==> config.mk <==
export PLATFORM = ihp-sg13g2
export DESIGN_NAME = fetch_decode
export DESIGN_NICKNAME = d
export VERILOG_FILES = /design/src/rtl/fd_pkg.sv /design/src/rtl/regfile4x8.sv /design/src/rtl/fetch_decode.sv
export SDC_FILE = /design/constraint.sdc
export NUM_CORES = 1
export LEC_CHECK = 0
export BUFFER_PORTS_ARGS = -buffer_cell sg13g2_buf_1
export CORE_ASPECT_RATIO = 0.6
export CORE_MARGIN = 25
export CORE_UTILIZATION = 49
export DETAILED_ROUTE_END_ITERATION = 6
export GPL_TIMING_DRIVEN = 0
export PLACE_DENSITY = 0.74
export SLEW_MARGIN = 25
export SYNTH_ARGS = -nofsm -noshare
export SYNTH_HDL_FRONTEND = slang
export SYNTH_SLANG_ARGS = --single-unit
==> constraint.sdc <==
create_clock -name CLK -period 1.4 [get_ports CLK]
set_input_delay 0.42 -clock CLK [delete_from_list [all_inputs] [get_ports CLK]]
set_output_delay 0.42 -clock CLK [all_outputs]
set_load 0.005 [all_outputs]
==> src/rtl/fd_pkg.sv <==
// Shared definitions for the fetch/decode sequencer: opcodes, FSM states,
// instruction field positions and the HALT encoding.
package fd_pkg;

  localparam logic [2:0] OP_NOP = 3'd0;
  localparam logic [2:0] OP_ADD = 3'd1;
  localparam logic [2:0] OP_SUB = 3'd2;
  localparam logic [2:0] OP_AND = 3'd3;
  localparam logic [2:0] OP_NOT = 3'd4;
  localparam logic [2:0] OP_OR  = 3'd5;
  localparam logic [2:0] OP_EQ  = 3'd6;
  localparam logic [2:0] OP_BR  = 3'd7;

  typedef enum logic [1:0] {FETCH, EXEC, WB, HALT} state_t;

  localparam int OP_HI    = 15;
  localparam int OP_LO    = 13;
  localparam int RD_HI    = 12;
  localparam int RD_LO    = 11;
  localparam int RS_HI    = 10;
  localparam int RS_LO    = 9;
  localparam int RT_HI    = 8;
  localparam int RT_LO    = 7;
  localparam int BA_HI    = 5;
  localparam int BA_LO    = 0;
  localparam int HALT_BIT = 12;

  localparam logic [15:0] INSTR_HALT = 16'h1000;

  // HALT shares op 0 with NOP; bit 12 tells them apart
  function automatic logic is_halt(input logic [15:0] ir);
    return (ir[OP_HI:OP_LO] == OP_NOP) && ir[HALT_BIT];
  endfunction

  function automatic logic writes_rd(input logic [2:0] op);
    return (op >= OP_ADD) && (op <= OP_OR);
  endfunction

endpackage

==> src/rtl/regfile4x8.sv <==
// 4 x 8-bit register file: two asynchronous read ports, one synchronous
// write port, asynchronous active-low clear.
module regfile4x8
  import fd_pkg::*;
(
  input  logic       clk,
  input  logic       rst_n,
  input  logic       we,
  input  logic [1:0] waddr,
  input  logic [7:0] wdata,
  input  logic [1:0] raddr_a,
  input  logic [1:0] raddr_b,
  output logic [7:0] rdata_a,
  output logic [7:0] rdata_b
);

  logic [7:0] regs [4];

  always_ff @(posedge clk or negedge rst_n) begin
    if (!rst_n) begin
      for (int i = 0; i < 4; i++) regs[i] <= '0;
    end else if (we) begin
      regs[waddr] <= wdata;
    end
  end

  assign rdata_a = regs[raddr_a];
  assign rdata_b = regs[raddr_b];

endmodule

==> src/rtl/fetch_decode.sv <==
// Non-pipelined sequencer in front of the 8-bit ALU: FETCH -> EXEC -> WB,
// one instruction in flight, terminal HALT state.
module fetch_decode
  import fd_pkg::*;
(
  input  logic        CLK,
  input  logic        RST_N,
  output logic        imem_req,
  output logic [5:0]  imem_addr,
  input  logic        imem_valid,
  input  logic [15:0] imem_rdata,
  output logic [7:0]  alu_a,
  output logic [7:0]  alu_b,
  output logic [2:0]  alu_op,
  output logic [5:0]  alu_baddr,
  input  logic [7:0]  alu_result,
  input  logic        alu_co,
  input  logic        alu_eq,
  input  logic        alu_branch,
  output logic [5:0]  pc,
  output logic        carry,
  output logic        halted
);

  state_t      state;
  logic [15:0] ir;
  logic [2:0]  ir_op;
  logic [7:0]  rd_a;
  logic [7:0]  rd_b;
  logic        rf_we;
  logic        unused_sig;

  assign ir_op     = ir[OP_HI:OP_LO];
  assign imem_req  = (state == FETCH);
  assign imem_addr = pc;
  assign rf_we     = (state == WB) && writes_rd(ir_op);

  // The EQ flag lives in the ALU; branch decisions use alu_branch only
  assign unused_sig = ^{alu_eq, ir[RS_HI:RT_LO], ir[6]};

  // Operands are read straight from the incoming word so they are registered
  // onto the ALU inputs at the same edge that loads IR
  regfile4x8 u_rf (
    .clk     (CLK),
    .rst_n   (RST_N),
    .we      (rf_we),
    .waddr   (ir[RD_HI:RD_LO]),
    .wdata   (alu_result),
    .raddr_a (imem_rdata[RS_HI:RS_LO]),
    .raddr_b (imem_rdata[RT_HI:RT_LO]),
    .rdata_a (rd_a),
    .rdata_b (rd_b)
  );

  always_ff @(posedge CLK or negedge RST_N) begin
    if (!RST_N) begin
      state     <= FETCH;
      pc        <= '0;
      ir        <= '0;
      alu_a     <= '0;
      alu_b     <= '0;
      alu_op    <= OP_NOP;
      alu_baddr <= '0;
      carry     <= 1'b0;
      halted    <= 1'b0;
    end else begin
      case (state)
        FETCH: begin
          if (imem_valid) begin
            ir        <= imem_rdata;
            alu_a     <= rd_a;
            alu_b     <= rd_b;
            alu_op    <= imem_rdata[OP_HI:OP_LO];
            alu_baddr <= imem_rdata[BA_HI:BA_LO];
            state     <= EXEC;
          end
        end
        EXEC: state <= WB;
        WB: begin
          alu_op <= OP_NOP;
          if (is_halt(ir)) begin
            halted <= 1'b1;
            state  <= HALT;
          end else begin
            if (ir_op == OP_ADD || ir_op == OP_SUB) carry <= alu_co;
            pc    <= (ir_op == OP_BR && alu_branch) ? ir[BA_HI:BA_LO] : pc + 6'd1;
            state <= FETCH;
          end
        end
        HALT: state <= HALT;
        default: state <= FETCH;
      endcase
    end
  end

endmodule

==> ihp-sg13g2_excerpts/config.mk <==
# Some lines of ihp-sg13g2/config.mk
# The design's config.mk overrides what is set with ?=.
export DONT_USE_CELLS += \
sg13g2_lgcp_1 \
sg13g2_sighold \
sg13g2_slgcp_1 \
sg13g2_dfrbp_2
export CORE_MARGIN ?= 17.5
export PLACE_DENSITY ?= 0.65
export MIN_ROUTING_LAYER    ?= Metal2
export MAX_ROUTING_LAYER    ?= Metal5
==> ihp-sg13g2_excerpts/tech.lef <==
# Some lines of ihp-sg13g2/lef/sg13g2_tech.lef
LAYER Metal1
  TYPE ROUTING ;
  DIRECTION HORIZONTAL ;
  PITCH 0.42 ;
  WIDTH 0.16 ;
END Metal1
LAYER Metal2
  TYPE ROUTING ;
  DIRECTION VERTICAL ;
  PITCH 0.48 ;
  WIDTH 0.20 ;
END Metal2
LAYER Metal3
  TYPE ROUTING ;
  DIRECTION HORIZONTAL ;
  PITCH 0.42 ;
  WIDTH 0.20 ;
END Metal3
LAYER Metal4
  TYPE ROUTING ;
  DIRECTION VERTICAL ;
  PITCH 0.48 ;
  WIDTH 0.20 ;
END Metal4
LAYER Metal5
  TYPE ROUTING ;
  DIRECTION HORIZONTAL ;
  PITCH 0.42 ;
  WIDTH 0.20 ;
END Metal5
# Some lines of ihp-sg13g2/lef/sg13g2_stdcell.lef
SITE CoreSite
  CLASS CORE ;
  SIZE 0.48 BY 3.78 ;
END CoreSite
==> ihp-sg13g2_excerpts/setRC.tcl <==
# Some lines of ihp-sg13g2/setRC.tcl
# kohm/um and pF/um, for estimates until the routed wires are extracted.
set_layer_rc -layer Metal2 -resistance 2.53519E-03 -capacitance 1.69121E-04
set_layer_rc -layer Metal3 -resistance 1.54329E-03 -capacitance 1.82832E-04
set_layer_rc -layer Metal4 -resistance 6.31424E-04 -capacitance 1.66454E-04
set_layer_rc -layer Metal5 -resistance 6.84051E-04 -capacitance 8.57431E-05
set_wire_rc -signal -resistance 2.07259E-03 -capacitance 1.73072E-04
set_wire_rc -clock -resistance 2.48603E-03 -capacitance 1.44812E-04
==> ihp-sg13g2_excerpts/cells.lib <==
/* Excerpt of the cell library that the flow read, with its values unchanged. Cells: for some kinds
   of gate, the type with the most instances after synthesis. Some cells of the worst setup path
   after layout are included. Some of that path's arcs have their delay table, with only the index
   points near the path's slews and loads. Further tables are examples, with their first few index
   points only. Other cells, attributes and tables are omitted. */
/* ihp-sg13g2/lib/sg13g2_stdcell_typ_1p20V_25C.lib */
library (sg13g2_stdcell_typ_1p20V_25C) {
  delay_model : table_lookup;
  capacitive_load_unit (1,pf);
  leakage_power_unit : "1pW";
  time_unit : "1ns";
  voltage_unit : "1V";
  nom_temperature : 25;
  nom_voltage : 1.2;
  operating_conditions (sg13g2_stdcell_typ_1p20V_25C) {
    process : 1;
    temperature : 25;
    voltage : 1.2;
  }
  power_lut_template (POWER_7x7ds1) {
    variable_1 : input_transition_time;
    variable_2 : total_output_net_capacitance;
  }
  lu_table_template (TIMING_DELAY_7x7ds1) {
    variable_1 : input_net_transition;
    variable_2 : total_output_net_capacitance;
  }
  power_lut_template (passive_POWER_7x1ds1) {
    variable_1 : input_transition_time;
  }
  cell (sg13g2_buf_1) {
    area : 7.2576;
    cell_leakage_power : 110.317;
    pin (X) {
      direction : "output";
      function : "A";
      timing () {
        related_pin : "A";
        timing_sense : positive_unate;
        timing_type : combinational;
        cell_fall (TIMING_DELAY_7x7ds1) {
          index_1 ("0.0186, 0.0966, 0.174");
          index_2 ("0.0234, 0.039");
          values ( \
            "0.107891, 0.142774", \
            "0.142136, 0.177085", \
            "0.163464, 0.198522" \
          );
        }
      }
    }
    pin (A) {
      direction : "input";
      capacitance : 0.00226339;
    }
  }
  cell (sg13g2_buf_16) {
    area : 45.36;
    pin (X) {
      direction : "output";
      function : "A";
      timing () {
        related_pin : "A";
        timing_sense : positive_unate;
        timing_type : combinational;
        cell_fall (TIMING_DELAY_7x7ds1) {
          index_1 ("0.0186, 0.0966");
          index_2 ("0.001, 0.3744");
          values ( \
            "0.0631229, 0.12956", \
            "0.100157, 0.167888" \
          );
        }
      }
    }
    pin (A) {
      direction : "input";
      capacitance : 0.0170499;
    }
  }
  cell (sg13g2_dfrbpq_1) {
    area : 48.9888;
    cell_leakage_power : 510.516;
    pin (Q) {
      direction : "output";
      function : "IQ";
      timing () {
        related_pin : "CLK";
        timing_sense : non_unate;
        timing_type : rising_edge;
        cell_fall (TIMING_DELAY_7x7ds1) {
          index_1 ("0.0186, 0.0966");
          index_2 ("0.001, 0.0234");
          values ( \
            "0.154285, 0.209118", \
            "0.191894, 0.246853" \
          );
        }
      }
    }
    pin (CLK) {
      direction : "input";
      capacitance : 0.00276968;
      internal_power () {
        rise_power (passive_POWER_7x1ds1) {
          index_1 ("0.0186, 0.0966, 0.174");
          values ( \
            "0.0110468, 0.0106605, 0.0106869" \
          );
        }
      }
    }
    pin (D) {
      direction : "input";
      capacitance : 0.00141962;
    }
    pin (RESET_B) {
      direction : "input";
      capacitance : 0.00508666;
    }
    ff (IQ,IQN) {
      clear : "RESET_B'";
      clocked_on : "CLK";
      next_state : "D";
    }
  }
  cell (sg13g2_mux2_1) {
    area : 18.144;
    cell_leakage_power : 246.339;
    pin (X) {
      direction : "output";
      function : "(!S*A0)+(S*A1)";
      internal_power () {
        related_pin : "S";
        rise_power (POWER_7x7ds1) {
          index_1 ("0.0186, 0.0966, 0.174");
          index_2 ("0.001, 0.0234, 0.039");
          values ( \
            "0.00907677, 0.00945737, 0.00948487", \
            "0.00898543, 0.00934673, 0.00940513", \
            "0.00895423, 0.00924473, 0.00930633" \
          );
        }
      }
    }
    pin (A0) {
      direction : "input";
      capacitance : 0.00278055;
    }
    pin (A1) {
      direction : "input";
      capacitance : 0.00288461;
    }
    pin (S) {
      direction : "input";
      capacitance : 0.00505031;
    }
  }
  cell (sg13g2_nand2_1) {
    area : 7.2576;
    cell_leakage_power : 81.2456;
    pin (Y) {
      direction : "output";
      function : "!(A*B)";
    }
    pin (A) {
      direction : "input";
      capacitance : 0.00288593;
    }
    pin (B) {
      direction : "input";
      capacitance : 0.00297812;
    }
  }
  cell (sg13g2_nor2_1) {
    area : 7.2576;
    pin (Y) {
      direction : "output";
      function : "!(A+B)";
      timing () {
        related_pin : "B";
        timing_sense : negative_unate;
        timing_type : combinational;
        cell_rise (TIMING_DELAY_7x7ds1) {
          index_1 ("0.0966, 0.174, 0.3294");
          index_2 ("0.001, 0.0234");
          values ( \
            "0.0583183, 0.203188", \
            "0.0706742, 0.236449", \
            "0.0875366, 0.294866" \
          );
        }
      }
    }
    pin (A) {
      direction : "input";
      capacitance : 0.00304068;
    }
    pin (B) {
      direction : "input";
      capacitance : 0.00291906;
    }
  }
  cell (sg13g2_o21ai_1) {
    area : 9.072;
    cell_leakage_power : 126.64;
    pin (Y) {
      direction : "output";
      function : "!((A1+A2)*B1)";
    }
    pin (A1) {
      direction : "input";
      capacitance : 0.00337155;
    }
    pin (A2) {
      direction : "input";
      capacitance : 0.0033406;
    }
    pin (B1) {
      direction : "input";
      capacitance : 0.00320963;
    }
  }
}
# Use of the excerpt's cells after synthesis
[synth_cells_by_type] lib_cell="dfrbpq_1" count=72 area_um2=3527.2
[synth_cells_by_type] lib_cell="mux2_1" count=60 area_um2=1088.6
[synth_cells_by_type] lib_cell="buf_1" count=21 area_um2=152.4
[synth_cells_by_type] lib_cell="o21ai_1" count=10 area_um2=90.7
[synth_cells_by_type] lib_cell="nand2_1" count=8 area_um2=58.1
[synth_cells_by_type] lib_cell="nor2_1" count=4 area_um2=29.0
[synth_cells_by_type] lib_cell="buf_16" count=1 area_um2=45.4
[synth_cells_by_type] lib_cell="other types (17)" count=64 area_um2=1113.8
[synth_cells_by_type] lib_cell="total" count=240 area_um2=6105.2

# Worst setup path after layout, arc by arc
# Loads are pin plus wire capacitance. Wire resistance can move a delay away from a plain table lookup.
[layout_launch] kind="reg2out" launch_clk_at_ns=0.2852
[layout_path_arcs] lib_cell="dfrbpq_1" pins="CLK->Q" edges="rise->fall" wire_delay_in_ns=0.0000 input_slew_ns=0.0268 load_pF=0.0199 arc_delay_ns=0.2043 t_out_ns=0.4896
[layout_path_arcs] lib_cell="buf_16" pins="A->X" edges="fall->fall" wire_delay_in_ns=0.0002 input_slew_ns=0.0688 load_pF=0.0081 arc_delay_ns=0.0882 t_out_ns=0.5780
[layout_path_arcs] lib_cell="buf_1" pins="A->X" edges="fall->fall" wire_delay_in_ns=0.0001 input_slew_ns=0.0193 load_pF=0.0355 arc_delay_ns=0.1351 t_out_ns=0.7132
[layout_path_arcs] lib_cell="nor2_1" pins="B->Y" edges="fall->rise" wire_delay_in_ns=0.0004 input_slew_ns=0.1152 load_pF=0.0052 arc_delay_ns=0.0896 t_out_ns=0.8032
[layout_path_arcs] lib_cell="buf_1" pins="A->X" edges="rise->rise" wire_delay_in_ns=0.0001 input_slew_ns=0.0758 load_pF=0.0084 arc_delay_ns=0.0959 t_out_ns=0.8992
[layout_path_end] arrival_time_ns=0.8994 required_ns=0.9800 setup_slack_ns=0.0806

==> flow_metrics.tcl <==
set metrics [dict create \
    status "finished with violations" \
    violations "fanout limit" \
    htree_levels 4 \
    power.internal_mw 7.24 \
    worstSetupPathType "flip-flop to output port" \
    holdBufCountCts 0 \
    dieWidth_um 194 \
    power_mw 9.19 \
    ys_ff_latch 72 \
    hold_viol 0 \
    leakagePower_nw 336 \
    layout-drive-gt1-share 0.103 \
    crit_top_cell "buf_1" \
    netlist_area_mm2 0.00611 \
    antenna_found_initial 0 \
    final_common_cell "buf_1" \
    synth-seq-area-share 0.578 \
    power_frac_seq 0.506 \
    clkPwrFrac 0.262 \
    wl_per_cell_um 31.8 \
    drtPass1Iterations 6 \
    ios 70 \
    comb_power_share 0.232 \
    first_global_vias 2465 \
    min_from "halted" \
    min_to "halted" \
    rsz0062_at_grt "no" \
    final_max_slew_viol_count 0 \
    synth_nets 270 \
    grt_overflow 0 \
    vias_per_cell 6.11 \
    setup_viol 0 \
    cts_root_buffer "buf_8" \
    grt_first_pass_wirelength_um 17000 \
    synth_top_area_frac 0.578 \
    crit_path_end_kind "output port" \
    switching_share 0.212 \
    port_buffers 63 \
    power.density_mw_per_mm2 1200 \
    cts_buffers 17 \
    rr_endpoint "ir[13]" \
    worstPathMaxFanout 8 \
    critical-path-top-delay-family "buffers and inverters" \
    wl_metal4_um 29 \
    dr_total_vias 2144 \
    fmax_mhz 758 \
    cts_tree "built" \
    wl_metal3_um 5280 \
    grt_use_total 0.0596 \
    syn_area_per_cell_um2 25.4 \
    synth_area_leaders "dfrbpq_1, mux2_1, mux4_1" \
    taps 0 \
    r2r_cells 8 \
    slowest_stage "dfrbpq_1" \
    initial_utilization 0.512 \
    die_y_um 136 \
    drtIter0Drc 86 \
    clock-sinks 72 \
    worstMarginPinSlew_ps 431 \
    grt_max_degree 17 \
    worstPathArrival_ps 900 \
    crit_buf_inv 3 \
    ff2ff_setup_slack_ps 100 \
    place_hpwl_um 8570 \
    clock_latency_ps 290 \
    gp_congestion 0.488 \
    required_ps 980 \
    synth_area_leader_cell "dfrbpq_1" \
    reg2reg_from "state[0]" \
    antenna_left 0 \
    fin_crit_ps 1320 \
    post-route-period-util 0.942 \
    core_mm2 0.0119 \
    min_path_type "flip-flop to flip-flop" \
    layout.nets 375 \
    skew_ps 5.89 \
    drv_fanout 1 \
    drcViolationCount 0 \
    fin_util 0.639 \
    startpoint_type "flip-flop" \
    final_cell_mix "buf_1, dfrbpq_1, mux2_1" \
    metal2Wirelength_um 5850 \
    path_cells "buf_16 > buf_1 > nor2_1 > buf_1" \
    diodes 0 \
    ys.flop_type "dfrbpq_1" \
    ir_worst_vdd_mv 10.9 \
    area_delta_synth_final_pct 25.0 \
    cap_violations 0 \
    min_path_cells 1 \
    rows 22 \
    p_switching_mw 1.95 \
    clk_path_buf_depth 2 \
    yosys_warnings 1 \
    fp.dieArea_mm2 0.0265 \
    slew_headroom 0.828 \
    synth.distinct_cells 24 \
    clk_pin_slew_ps 30 \
    critical_path.max_stage_delay_ps 200 \
    syn-instance-count 240 \
    wirelength_um 11200 \
]
==> cell usage after synthesis (all sizes together), types with 4 or more instances <==
master  instances
a21oi           6
a22oi           6
buf            25
dfrbpq         72
inv             6
mux2           60
mux4           16
nand2           8
nand2b          6
nand3           4
nand3b          4
nor2            4
nor3            5
o21ai          10
==> cell families (layout without fill, tap and decap cells) <==
family                 after synthesis  after routing  synth area share
multiplexers                        76             76             0.278
flip-flops                          72             72             0.578
AND/OR/NAND/NOR                     36             36            0.0585
buffers and inverters               31            142            0.0446
AO/OA/AOI/OAI                       24             24            0.0386
XOR/XNOR                             1              1           0.00238
==> through the flow <==
step	instances	TNS (ps)	hold slack [ps]	cell area, um^2	setup WS, ps
5_1_grt	351	0	295	7630	9.36
4_1_cts	350	0	288	7610	4.44
2_1_floorplan	240	0	273	6110	163
3_3_place_gp	303	-68770	273	6560	-952
3_5_place_dp	322	-9440	276	6700	-378
6_report	351	0	286	7630	80.6
==> power groups by stage <==
stage	Clock (mW)	Sequential, mW	Combinational, mW
final	2.41	4.65	2.13
after global routing	2.52	4.76	2.36
after CTS	2.44	4.66	2.15
after detailed placement	0	4.68	2.06
after global placement	0	4.66	1.98
after floorplan	0	4.54	1.45
==> worst max path at each step <==
stage                    to       start  depth (start not counted)
2_1_floorplan        ir[14]  imem_valid                          5
4_1_cts            alu_b[3]    state[0]                          8
3_3_place_gp   imem_addr[1]       RST_N                          1
3_5_place_dp   alu_baddr[2]  imem_valid                          8
6_report           imem_req    state[0]                          4
5_1_grt            imem_req    state[0]                          4
==> final cells by class <==
class                           count  area [um^2]
Buffer                             24          236
Clock buffer                       17          749
Clock inverter                      8         43.5
Fill cell                         547         4310
Inverter                            6         32.7
Multi-Input combinational cell    137         2310
Sequential cell                    72         3530
Timing Repair Buffer               87          729
==> worst register-to-register path, stage delays in order (launching register included) <==
cell and delay (ps):
dfrbpq_1 200, buf_16 90, buf_1 140, nor3_1 130
buf_2 110, buf_4 130, buf_2 120, buf_8 100
mux2_1 160
==> sequential cells by signal, summed over array words and instances (netlist names) <==
name,flops
state,2
halted,1
alu_b,8
alu_op,3
ir,6
imem_addr,6
alu_a,8
alu_baddr,5
u_rf.regs,32
carry,1
==> per-layer routing <==
metal	vias up	track usage	part of all wire
Metal5	-	0	0
Metal4	0	0	0.0026
Metal3	10	0.102	0.47
Metal2	969	0.141	0.52
Metal1	1165	-	-
==> repair_timing <==
item | in CTS | in global routing
gates resized for setup | 10 | 2
pin swaps | 2 | 1
endpoints found under the setup margin | 45 | 38
setup buffers | 3 | 2
Note: power is estimated with default switching activity, not from simulation.
